File: config.mk
export PLATFORM = ihp-sg13g2
export DESIGN_NAME = plane_move_ctrl
export DESIGN_NICKNAME = d
export VERILOG_FILES = /design/src/rtl/plane_move_ctrl.sv
export SDC_FILE = /design/constraint.sdc
export NUM_CORES = 1
export LEC_CHECK = 0
export BUFFER_PORTS_ARGS = -buffer_cell sg13g2_buf_2
export CORE_ASPECT_RATIO = 0.6
export CORE_MARGIN = 20
export CORE_UTILIZATION = 55
export CTS_CLUSTER_DIAMETER = 120
export DETAILED_ROUTE_END_ITERATION = 12
export PLACE_DENSITY = 0.76
export SLEW_MARGIN = 25
export SYNTH_ARGS = -nofsm -noshare
export SYNTH_HDL_FRONTEND = slang
export SYNTH_SLANG_ARGS = --single-unit
export TNS_END_PERCENT = 50
File: constraint.sdc
create_clock -name clk -period 1.8 [get_ports clk]
set_clock_uncertainty 0.2 [all_clocks]
set_input_delay 0.45 -clock clk [delete_from_list [all_inputs] [get_ports clk]]
set_output_delay 0.45 -clock clk [all_outputs]
set_load 0.1 [all_outputs]
File: src/rtl/plane_move_ctrl.sv
// plane_move_ctrl: button-driven plane mover with debounce and frame-tick auto-repeat.
// Build option: define MOVE_REPEAT_EN to enable auto-repeat. Without it, each
// press gives exactly one move pulse.
//
// state  | meaning
// IDLE   | no valid direction request
// FIRST  | one-cycle issue state, move pulse is high
// DELAY  | counting ticks until the first auto-repeat
// REPEAT | counting ticks between auto-repeat moves
module plane_move_ctrl #(
  parameter int DB_CYCLES     = 16,
  parameter int REPEAT_DELAY  = 8,
  parameter int REPEAT_PERIOD = 2,
  parameter int STEP          = 4,
  parameter int X_MAX         = 620,
  parameter int Y_MAX         = 460,
  parameter int X_INIT        = 310,
  parameter int Y_INIT        = 400
) (
  input  logic       clk,
  input  logic       rst,
  input  logic       tick_i,
  input  logic       btn_l_i,
  input  logic       btn_r_i,
  input  logic       btn_u_i,
  input  logic       btn_d_i,
  output logic       move_en_o,
  output logic [1:0] dir_o,
  output logic [9:0] pos_x_o,
  output logic [9:0] pos_y_o,
  output logic       at_edge_o
);

  localparam int DBW  = $clog2(DB_CYCLES + 1);
  localparam int TMAX = (REPEAT_DELAY > REPEAT_PERIOD) ? REPEAT_DELAY : REPEAT_PERIOD;
  localparam int TW   = $clog2(TMAX + 1);
  localparam logic [10:0] STEP11 = 11'(STEP);
  localparam logic [9:0]  XMAX10 = 10'(X_MAX);
  localparam logic [9:0]  YMAX10 = 10'(Y_MAX);

  typedef enum logic [1:0] {IDLE, FIRST, DELAY, REPEAT} state_t;

  // Bit order matches the direction code: 0 UP, 1 DOWN, 2 LEFT, 3 RIGHT.
  logic [3:0] raw, sync1, sync2, db;
  logic [DBW-1:0] db_cnt [4];
  logic       req_valid;
  logic [1:0] req_dir;

  state_t          state_q, state_n;
  logic [TW-1:0]   tcnt_q, tcnt_n;
  logic [1:0]      dir_q, dir_n;
  logic            move_q, move_n;

  logic [9:0]  pos_x_q, pos_y_q, x_nxt, y_nxt;
  logic [10:0] x_dec, x_inc, y_dec, y_inc;
  logic        clip, at_edge_q;

  assign raw = {btn_r_i, btn_l_i, btn_d_i, btn_u_i};

  // Two-flop synchronizer for the asynchronous buttons.
  always_ff @(posedge clk) begin
    if (rst) begin
      sync1 <= '0;
      sync2 <= '0;
    end else begin
      sync1 <= raw;
      sync2 <= sync1;
    end
  end

  // Debounce: accept a new level after DB_CYCLES consecutive disagreeing cycles.
  always_ff @(posedge clk) begin
    for (int i = 0; i < 4; i++) begin
      if (rst) begin
        db[i]     <= 1'b0;
        db_cnt[i] <= '0;
      end else if (sync2[i] != db[i]) begin
        if (db_cnt[i] == DBW'(DB_CYCLES - 1)) begin
          db[i]     <= sync2[i];
          db_cnt[i] <= '0;
        end else begin
          db_cnt[i] <= db_cnt[i] + DBW'(1);
        end
      end else begin
        db_cnt[i] <= '0;
      end
    end
  end

  // A request is valid only with exactly one debounced button held.
  always_comb begin
    req_valid = 1'b1;
    req_dir   = 2'b00;
    case (db)
      4'b0001: req_dir = 2'b00;
      4'b0010: req_dir = 2'b01;
      4'b0100: req_dir = 2'b10;
      4'b1000: req_dir = 2'b11;
      default: req_valid = 1'b0;
    endcase
  end

  // FSM state, tick counter, latched direction and registered move pulse.
  always_ff @(posedge clk) begin
    if (rst) begin
      state_q <= IDLE;
      tcnt_q  <= '0;
      dir_q   <= 2'b00;
      move_q  <= 1'b0;
    end else begin
      state_q <= state_n;
      tcnt_q  <= tcnt_n;
      dir_q   <= dir_n;
      move_q  <= move_n;
    end
  end

  // Next-state logic. A change or repeat is held off for one cycle while the
  // pulse is high so two pulses can never be adjacent.
  always_comb begin
    state_n = state_q;
    tcnt_n  = tcnt_q;
    dir_n   = dir_q;
    move_n  = 1'b0;
    case (state_q)
      IDLE: begin
        tcnt_n = '0;
        if (req_valid) begin
          state_n = FIRST;
          dir_n   = req_dir;
          move_n  = 1'b1;
        end
      end
      FIRST: begin
        state_n = DELAY;
        tcnt_n  = '0;
      end
      DELAY, REPEAT: begin
        if (!req_valid) begin
          state_n = IDLE;
          tcnt_n  = '0;
        end else if (req_dir != dir_q) begin
          if (!move_q) begin
            state_n = FIRST;
            dir_n   = req_dir;
            move_n  = 1'b1;
            tcnt_n  = '0;
          end
        end else if (tick_i && !move_q) begin
          if (state_q == DELAY) begin
`ifdef MOVE_REPEAT_EN
            if (tcnt_q == TW'(REPEAT_DELAY - 1)) begin
              state_n = REPEAT;
              move_n  = 1'b1;
              tcnt_n  = '0;
            end else begin
              tcnt_n = tcnt_q + TW'(1);
            end
`else
            tcnt_n = tcnt_q;
`endif
          end else if (tcnt_q == TW'(REPEAT_PERIOD - 1)) begin
            move_n = 1'b1;
            tcnt_n = '0;
          end else begin
            tcnt_n = tcnt_q + TW'(1);
          end
        end
      end
      default: state_n = IDLE;
    endcase
  end

  // Saturating step in 11-bit arithmetic; a wrapped decrement shows in bit 10.
  always_comb begin
    x_dec = {1'b0, pos_x_q} - STEP11;
    x_inc = {1'b0, pos_x_q} + STEP11;
    y_dec = {1'b0, pos_y_q} - STEP11;
    y_inc = {1'b0, pos_y_q} + STEP11;
    x_nxt = pos_x_q;
    y_nxt = pos_y_q;
    clip  = 1'b0;
    case (dir_q)
      2'b00: begin
        clip  = y_dec[10];
        y_nxt = y_dec[10] ? 10'd0 : y_dec[9:0];
      end
      2'b01: begin
        clip  = (y_inc > {1'b0, YMAX10});
        y_nxt = clip ? YMAX10 : y_inc[9:0];
      end
      2'b10: begin
        clip  = x_dec[10];
        x_nxt = x_dec[10] ? 10'd0 : x_dec[9:0];
      end
      default: begin
        clip  = (x_inc > {1'b0, XMAX10});
        x_nxt = clip ? XMAX10 : x_inc[9:0];
      end
    endcase
  end

  // Position and edge flag update on each move pulse.
  always_ff @(posedge clk) begin
    if (rst) begin
      pos_x_q   <= 10'(X_INIT);
      pos_y_q   <= 10'(Y_INIT);
      at_edge_q <= 1'b0;
    end else if (move_q) begin
      pos_x_q   <= x_nxt;
      pos_y_q   <= y_nxt;
      at_edge_q <= clip;
    end
  end

  assign move_en_o = move_q;
  assign dir_o     = dir_q;
  assign pos_x_o   = pos_x_q;
  assign pos_y_o   = pos_y_q;
  assign at_edge_o = at_edge_q;

endmodule

# Yosys cells after proc, flatten, opt, wreduce, memory -nomap -nowiden
# Memories as Yosys holds them, arrays and structs flattened.
# Index checks and enable logic that the tools add are counted.
[totals]
elab_cells = 177
ram_bits = 20
n_memories = 1
inputBits = 7
mem_bits_ro = 0
register_bits = 42
output_inout_bits = 24
latchBits = 0
[classes]
add_sub_neg = 9
n_reduce_logical = 19
shifts = 0
muxes = 92
div_mod_pow = 0
n_eq_ne = 28
bitwise_logic = 13
n_lt_le_gt_ge = 2
mul = 0
[memory_table]
columns = ["memory", "words", "width", "rd", "rd_ports_with_merged_regs", "wr", "line", "text"]
rows = [
  ["db_cnt", 4, 5, 4, 0, 4, "45", "logic [DBW-1:0] db_cnt [4];"],
]
[ops]
columns = ["op", "n"]
rows = [
  ["2-to-1 mux 5 bit", 12],
  ["2-to-1 mux 1 bit", 54],
  ["2-to-1 mux 10 bit", 4],
  ["case mux 10 bit (2 select lines)", 2],
  ["2-to-1 mux 4 bit", 6],
  ["adder 10 x 3 -> 11 bit (second input constant)", 2],
  ["subtractor 10 x 3 -> 11 bit (second input constant)", 2],
  ["adder 5 x 1 -> 5 bit (second input constant)", 4],
  ["equality test 5 x 4 -> 1 bit (second input constant)", 4],
  ["2-to-1 mux 2 bit", 8],
  ["!= test 4 bit (second input constant)", 3],
  ["OR 1 bit", 12],
  ["case mux 2 bit (3 select lines)", 2],
  ["AND reduction 2 bit", 6],
  ["> comparator 11 x 10 -> 1 bit (second input constant)", 1],
  ["> comparator 11 x 9 -> 1 bit (second input constant)", 1],
  ["equality test 4 x 1 -> 1 bit (second input constant)", 2],
  ["!= test 2 bit (second input constant)", 4],
  ["case mux 4 bit (2 select lines)", 1],
  ["equality test 2 bit (second input constant)", 3],
  ["!= test 3 bit (second input constant)", 2],
  ["AND reduction 3 bit", 2],
  ["OR reduction 2 bit", 3],
  ["AND reduction 5 bit", 1],
  ["16 further kinds", 22],
]

# Logic depth before layout (Yosys ltp)
# Gate-level depths: netlist (run 1).
[depth]
depth_word = 8
ltp_mapped = 8
ltp_nobuf = 6

# Worst setup path before layout (run 1)
# OpenSTA, ideal clock, no wires.
[synth_path]
kind = "reg2reg"
startpoint = "register pos_y_q[2], in the netlist pos_y_o[2]"
endpoint = "register pos_y_q[8], in the netlist pos_y_o[8]"
path_buffers = 1
period_less_slack_ns = 1.710
required_ns = 1.477
arrival_ns = 1.387
path_stages_with_launch = 8
setup_ns = 0.123
setup_slack_ns = 0.090
path_cell_list = "dfrbpq_1 buf_4 nor4_2 and3_1 mux2_1 mux2_1 nor4_1 nor2_1"
[synth_between]
elab_chain_cells = 4
word_cells_on_any_way = 6
classes_between = "add/sub: 2; order compare: 1; mux: 3"
[synth_lines]
columns = ["item", "line", "text"]
rows = [
  ["from (decl)", "54", "logic [9:0] pos_x_q, pos_y_q, x_nxt, y_nxt;"],
  ["from (signal assigned)", "207", "pos_y_q <= 10'(Y_INIT);"],
  ["from (signal assigned)", "211", "pos_y_q <= y_nxt;"],
  ["adder 10 x 3 -> 11 bit", "179", "y_inc = {1'b0, pos_y_q} + STEP11;"],
  ["> comparator 11 x 9 -> 1 bit", "189", "clip = (y_inc > {1'b0, YMAX10});"],
  ["2-to-1 mux 10 bit", "190", "y_nxt = clip ? YMAX10 : y_inc[9:0];"],
  ["case mux 10 bit (2 select lines) *", "183", "case (dir_q)"],
]
# Every way passes the cells marked *; elsewhere a longest branch is shown, timed or not.
# A chain may end at the register's enable or synchronous reset.

# Final worst setup path (run 1)
[layout_path]
startpoint = "register dir_q[1], in the netlist dir_o[1]"
endpoint = "output dir_o[1]"
[layout_lines]
columns = ["item", "line", "text"]
rows = [
  ["from (decl)", "51", "logic [1:0] dir_q, dir_n;"],
  ["from (signal assigned)", "113", "dir_q <= dir_n;"],
  ["to (decl)", "28", "output logic [1:0] dir_o,"],
]
# No word-level cell between the ends.

==> impl_metrics.py, run 1 <==
metrics = {
    "outcome": {
        "status": "finished, violations left",
        "violations": "max-fanout violations",
    },
    "setup_path": {
        "crit_family": "buffers and inverters",
        "cp.required_ns": 1.15,
        "crit_buf_inv": 2,
        "critPathSlowestCell": "dfrbpq_1",
        "startpoint_type": "register",
        "r2r_start": "db[2]$_SDFFE_PP0P_",
        "r2r-end": "tcnt_q[3]$_SDFFE_PP0P_",
        "endpoint_kind": "primary output",
        "cp.arrival_ns": 0.96,
        "cp_max_fo": 7,
        "worstPathCellList": "buf_1 -> buf_2",
        "rrSetupSlack_ns": 0.25,
        "crit_path_max_incr_delay_ns": 0.25,
        "reg2regPathDepth": 7,
        "criticalPathCategory": "register to primary output",
    },
    "floorplan": {
        "placementRows": 21,
        "num_io_pins": 31,
        "start_util": 0.576,
        "die_area_um2": 22000,
        "die_w_um": 178,
        "fp.dieH_um": 123,
        "core_um2": 11000,
        "nWellTaps": 0,
    },
    "synthesis": {
        "yosys_warnings": 1,
        "synth_seq_cells": 59,
        "yosys.area.top_type": "dfrbpq_1",
        "ys_top_cells_by_area": "dfrbpq_1 (46%), nor2_1 (6.5%), a21oi_1 (5.0%)",
        "yosysSeqAreaShare": 0.457,
        "syn_area_per_cell_um2": 15.6,
        "netlist_area_um2": 6320,
        "synth_top_area_share": 0.457,
        "ys_types": 39,
        "syn-instance-count": 405,
    },
    "drt": {
        "vias": 2950,
        "drt_iter0_markers": 214,
        "viasPerCell": 5.72,
        "firstDrtPassIters": 4,
        "drc": 0,
        "routedWlPerCell_um": 20.6,
        "ant_nets": 0,
        "routed_wl_um": 10600,
    },
    "finish": {
        "fin_util": 0.662,
        "multi_input_area_um2": 2980,
        "register_area_um2": 2890,
        "nNetsFinal": 520,
        "syn_to_final_growth_pct": 14.9,
        "drive_above_1_share": 0.109,
        "antenna_cells": 0,
        "fillers": 554,
    },
    "power_and_ir_drop": {
        "powerDensity_nw_per_um2": 396,
        "switching_share": 0.149,
        "power.total_w": 0.00288,
        "pwr-share-comb": 0.019,
        "p_int_w": 0.00245,
        "switching_power_w": 0.000430,
        "ir_worst_vdd_v": 0.00457,
        "p_leak_nw": 263,
        "pwr-share-seq": 0.612,
        "clkPwrFrac": 0.369,
    },
    "min_path": {
        "hold_depth": 1,
        "hp-start": "sync1[3]$_SDFF_PP0_",
        "min-delay-path-class": "register to register",
        "min_to": "sync2[3]$_SDFF_PP0_",
    },
    "timing": {
        "finalSetupTns_ns": 0,
        "slew_headroom": 0.893,
        "grt_setup_unrepaired": "false",
        "setup_viol": 0,
        "finalHoldViolCount": 0,
        "drv_fanout": 1,
        "tightest_slew_ns": 0.269,
        "timing.fmax_mhz": 620,
        "final_max_slew_viol_count": 0,
        "period_share": 0.896,
        "period_needed_ns": 1.61,
    },
    "clocking": {
        "clk_pin_slew_ns": 0.03,
        "cts_setup_buffers": 0,
        "cts_sinks": 59,
        "cts_buffers": 17,
        "cts-root-buf": "buf_4",
        "cts_max_level": 4,
        "cts_tree": "built",
        "postCtsHoldBufs": 0,
        "cts_resized": 0,
        "clock_latency_ns": 0.33,
        "cts_buffer_depth": 2,
    },
    "place": {
        "gp_congestion": 0.477,
        "port_buffers": 27,
        "dpl.hpwl_um": 8030,
    },
    "global_routing": {
        "antenna_found_initial": 0,
        "grt_max_degree": 17,
        "grt_pass1_wl_um": 17500,
        "track_usage": 0.0683,
        "overflow": 0,
        "first_global_vias": 3107,
    },
    "job": {
        "cap_violations": 0,
    },
}
-- flip-flops by register name (all words and copies together), names as in the netlist --
| signal | cells |
|---|---|
| pos_y_o | 8 |
| db_cnt | 20 |
| sync2 | 4 |
| db | 4 |
| at_edge_o | 1 |
| dir_o | 2 |
| tcnt_q | 4 |
| state_q | 2 |
| move_en_o | 1 |
| pos_x_o | 9 |
| sync1 | 4 |
-- cell usage in the layout, fill, tap and decap left out, drive strengths merged --
cell type and instances:
nand2b 12, tielo 3, xor2 14, tiehi 59, and2 9, mux2 8
nand2 30, nand4 7, a21oi 36, and3 4, or2 5, nor2 59
and4 3, buf 70, xnor2 7, a221oi 4, nor3 21, nand3b 5
dfrbpq 59, inv 21, or3 1, nand3 15, a21o 3, nor4 9
o21ai 32, or4 3, nor2b 9, a22oi 8
-- area by class of cell --
| type | instances | share of cell area |
|---|---|---|
| Tie cell | 62 | 0.0619 |
| Sequential cell | 59 | 0.398 |
| Inverter | 16 | 0.0122 |
| Multi-Input combinational cell | 304 | 0.410 |
| Clock inverter | 5 | 0.00375 |
| Timing Repair Buffer | 53 | 0.0602 |
| Clock buffer | 17 | 0.0539 |
-- routing by layer --
| metal | vias to the layer above | GRT usage | routed length (um) |
|---|---|---|---|
| Metal1 | 1594 | - | - |
| Metal2 | 1322 | 0.155 | 5420 |
| Metal3 | 34 | 0.121 | 5110 |
| Metal4 | 0 | 0 | 89 |
| Metal5 | - | 0 | 0 |
-- worst max path at each step --
| stage | startpoint | end | slack (ns) | depth (start not counted) |
|---|---|---|---|---|
| 6_report | dir_o[1]$_SDFFE_PP0P_ | dir_o[1] | 0.19 | 2 |
| 3_3_place_gp | db[2]$_SDFFE_PP0P_ | tcnt_q[3]$_SDFFE_PP0P_ | 0.32 | 7 |
| 2_1_floorplan | pos_y_o[2]$_SDFFE_PP0P_ | pos_y_o[8]$_SDFFE_PP1P_ | 0.09 | 7 |
| 4_1_cts | dir_o[1]$_SDFFE_PP0P_ | dir_o[1] | 0.16 | 2 |
| 5_1_grt | move_en_o$_SDFF_PP0_ | move_en_o | 0.11 | 2 |
| 3_5_place_dp | db[2]$_SDFFE_PP0P_ | tcnt_q[3]$_SDFFE_PP0P_ | 0.27 | 7 |
-- per-stage QoR --
stage,cell area [um2],hold slack (ns),instances,setup WS (ns)
detailed placement,6850,0.0527,494,0.272
global placement,6850,0.0494,494,0.316
CTS,7260,0.0569,516,0.165
floorplan,6760,0.0464,465,0.0896
finish,7260,0.0576,516,0.187
global route,7260,0.0430,516,0.114
-- cells in the mapped netlist, drive strengths merged --
cell type   n
a21o        3
a21oi      36
a221oi      4
a22oi       8
and2        9
and3        4
and4        3
buf        24
dfrbpq     59
inv        16
mux2        8
nand2      30
nand2b     12
nand3      15
nand3b      5
nand4       7
nor2       59
nor2b       9
nor3       21
nor4        9
o21ai      32
or2         5
or3         1
or4         3
tiehi       1
tielo       1
xnor2       7
xor2       14
-- kinds of logic (layout without fill, tap and decap cells) --
kind of cell              count (synthesis)  in the layout  share of synthesized area
buffers and inverters                    40             91                     0.0697
and+or+nand+nor                         192            192                      0.273
DFF                                      59             59                      0.457
AOI/OAI and AO/OA                        83             83                      0.127
muxes                                     8              8                     0.0230
xor gates and xnor gates                 21             21                     0.0482
other                                     2             62                    0.00230
-- power by group through the flow --
stage | combinational [W] | clock (W) | sequential [W]
2_1_floorplan | 0.0000478 | 0 | 0.00178
3_3_place_gp | 0.0000523 | 0 | 0.00178
3_5_place_dp | 0.0000528 | 0 | 0.00178
4_1_cts | 0.0000530 | 0.00108 | 0.00176
5_1_grt | 0.0000621 | 0.00114 | 0.00176
6_report | 0.0000551 | 0.00106 | 0.00176
Note: power is estimated with default switching activity, not from simulation.
==> run 2: changes to the inputs <==
==> constraint.sdc (replaced) <==
create_clock -name clk -period 1.8 [get_ports clk]
set_clock_uncertainty 0.2 [all_clocks]
set_input_delay 0.27 -clock clk [delete_from_list [all_inputs] [get_ports clk]]
set_output_delay 0.27 -clock clk [all_outputs]
set_load 0.1 [all_outputs]
==> impl_metrics.py, run 2 (synthesis results as in run 1) <==
metrics = {
    "outcome": {
        "status": "finished, violations left",
        "violations": "max-fanout violations",
    },
    "drt": {
        "ant_nets": 0,
        "drc": 0,
        "viasPerCell": 5.96,
        "vias": 3105,
        "dr_wl_metal3_um": 5100,
        "routed_wl_um": 10700,
        "firstDrtPassIters": 4,
        "wl_metal2_um": 5210,
        "drt_iter0_markers": 127,
        "wl_metal4_um": 352,
        "routedWlPerCell_um": 20.5,
    },
    "setup_path": {
        "r2r_start": "db[2]$_SDFFE_PP0P_",
        "crit_buf_inv": 1,
        "r2r-end": "tcnt_q[3]$_SDFFE_PP0P_",
        "rrSetupSlack_ns": 0.25,
        "cp.required_ns": 1.81,
        "crit_path_max_incr_delay_ns": 0.25,
        "startpoint_type": "register",
        "criticalPathCategory": "register to register",
        "endpoint_kind": "register",
        "cp.arrival_ns": 1.56,
        "cp_max_fo": 6,
        "worstPathCellList": "buf_1 -> o21ai_1 -> nand2_1 -> a22oi_1 -> nand3_1 -> and4_1 -> mux2_1",
        "crit_family": "simple AND/OR/NAND/NOR gates",
        "reg2regPathDepth": 7,
        "critPathSlowestCell": "nand3_1",
    },
    "power_and_ir_drop": {
        "powerDensity_nw_per_um2": 392,
        "ir_worst_vdd_v": 0.00315,
        "power.total_w": 0.00288,
        "p_leak_nw": 260,
    },
    "place": {
        "port_buffers": 27,
        "placed_area_um2": 6850,
        "gp_congestion": 0.479,
        "dpl.hpwl_um": 8010,
        "dp_slack_ns": 0.278,
    },
    "clocking": {
        "cts_tree": "built",
        "clk_pin_slew_ns": 0.03,
        "cts_resized": 0,
        "cts_max_level": 4,
        "cts_setup_buffers": 0,
        "cts_sinks": 59,
        "cts_buffers": 17,
        "clock_latency_ns": 0.33,
        "cts_buffer_depth": 2,
        "cts-root-buf": "buf_4",
    },
    "floorplan": {
        "start_util": 0.576,
        "placementRows": 21,
        "fp.dieH_um": 123,
        "core_um2": 11000,
        "nWellTaps": 0,
        "num_io_pins": 31,
        "die_w_um": 178,
        "die_area_um2": 22000,
    },
    "finish": {
        "largest_reg_flops": 20,
        "syn_to_final_growth_pct": 16.2,
        "drive_above_1_share": 0.107,
        "nNetsFinal": 525,
        "fin_area_um2": 7350,
        "antenna_cells": 0,
        "final_cell_mix": "dfrbpq_1 (59), tiehi (59), nor2_1 (57)",
        "fillers": 555,
        "fin_util": 0.669,
        "regMostFlops": "db_cnt",
    },
    "timing": {
        "period_needed_ns": 1.55,
        "finalHoldViolCount": 0,
        "grt_setup_unrepaired": "false",
        "drv_fanout": 1,
        "period_share": 0.859,
        "final_max_slew_viol_count": 0,
        "slew_headroom": 0.868,
        "tightest_slew_ns": 0.332,
        "finalSetupTns_ns": 0,
        "worst_slack_ns": 0.254,
        "timing.fmax_mhz": 647,
        "setup_viol": 0,
    },
    "global_routing": {
        "first_global_vias": 3057,
        "grt_pass1_wl_um": 17400,
        "grt_max_degree": 17,
        "antenna_found_initial": 0,
        "overflow": 0,
        "track_usage": 0.0676,
    },
    "job": {
        "cap_violations": 0,
    },
    "min_path": {
        "min-delay-path-class": "register to register",
        "hold_depth": 1,
        "min_to": "sync2[0]$_SDFF_PP0_",
        "hp-start": "sync1[0]$_SDFF_PP0_",
    },
}
## run 2: changes by cell type in the layout (fill, tap and decap cells not counted), sizes merged
cell,delta
dlygate4sd3,+5
## run 2: layout make-up
cell class	count	area, um2	area share
Clock buffer	17	392	0.0533
Clock inverter	5	27.2	0.00370
Inverter	16	88.9	0.0121
Multi-Input combinational cell	304	2980	0.406
Sequential cell	59	2890	0.393
Tie cell	62	450	0.0612
Timing Repair Buffer	58	519	0.0706
## run 2: per-layer routing
metal / global-route usage / share of wire
Metal2: 0.156 / 0.49
Metal4: 0 / 0.033
Metal3: 0.118 / 0.48
Metal5: 0 / 0
## run 2: per-stage QoR
stage,hold slack [ns],instances
detailed placement,0.0548,494
CTS,0.0662,521
floorplan,0.0464,465
global route,0.0760,521
global placement,0.0491,494
finish,0.0606,521
## run 2: repair_timing
item	4_1_cts	5_1_grt
endpoints found under the hold margin	5	0
endpoints found under the setup margin	0	0
hold buffers	5	0
## run 2: report_power, final
part | switching, W | total, W | internal, W
logic | 0.0000410 | 0.0000618 | 0.0000207
registers | 0.00000393 | 0.00176 | 0.00176
clock network | 0.000381 | 0.00106 | 0.000676
## run 2: how the worst max path moves through the flow
stage | start | cells past startpoint | to | slack (ns)
floorplan | pos_y_o[2]$_SDFFE_PP0P_ | 7 | pos_y_o[8]$_SDFFE_PP1P_ | 0.09
global placement | db[2]$_SDFFE_PP0P_ | 7 | tcnt_q[3]$_SDFFE_PP0P_ | 0.31
detailed placement | db[2]$_SDFFE_PP0P_ | 7 | tcnt_q[3]$_SDFFE_PP0P_ | 0.28
CTS | db[2]$_SDFFE_PP0P_ | 7 | tcnt_q[3]$_SDFFE_PP0P_ | 0.27
global route | db[2]$_SDFFE_PP0P_ | 7 | tcnt_q[3]$_SDFFE_PP0P_ | 0.15
finish | db[2]$_SDFFE_PP0P_ | 7 | tcnt_q[3]$_SDFFE_PP0P_ | 0.25
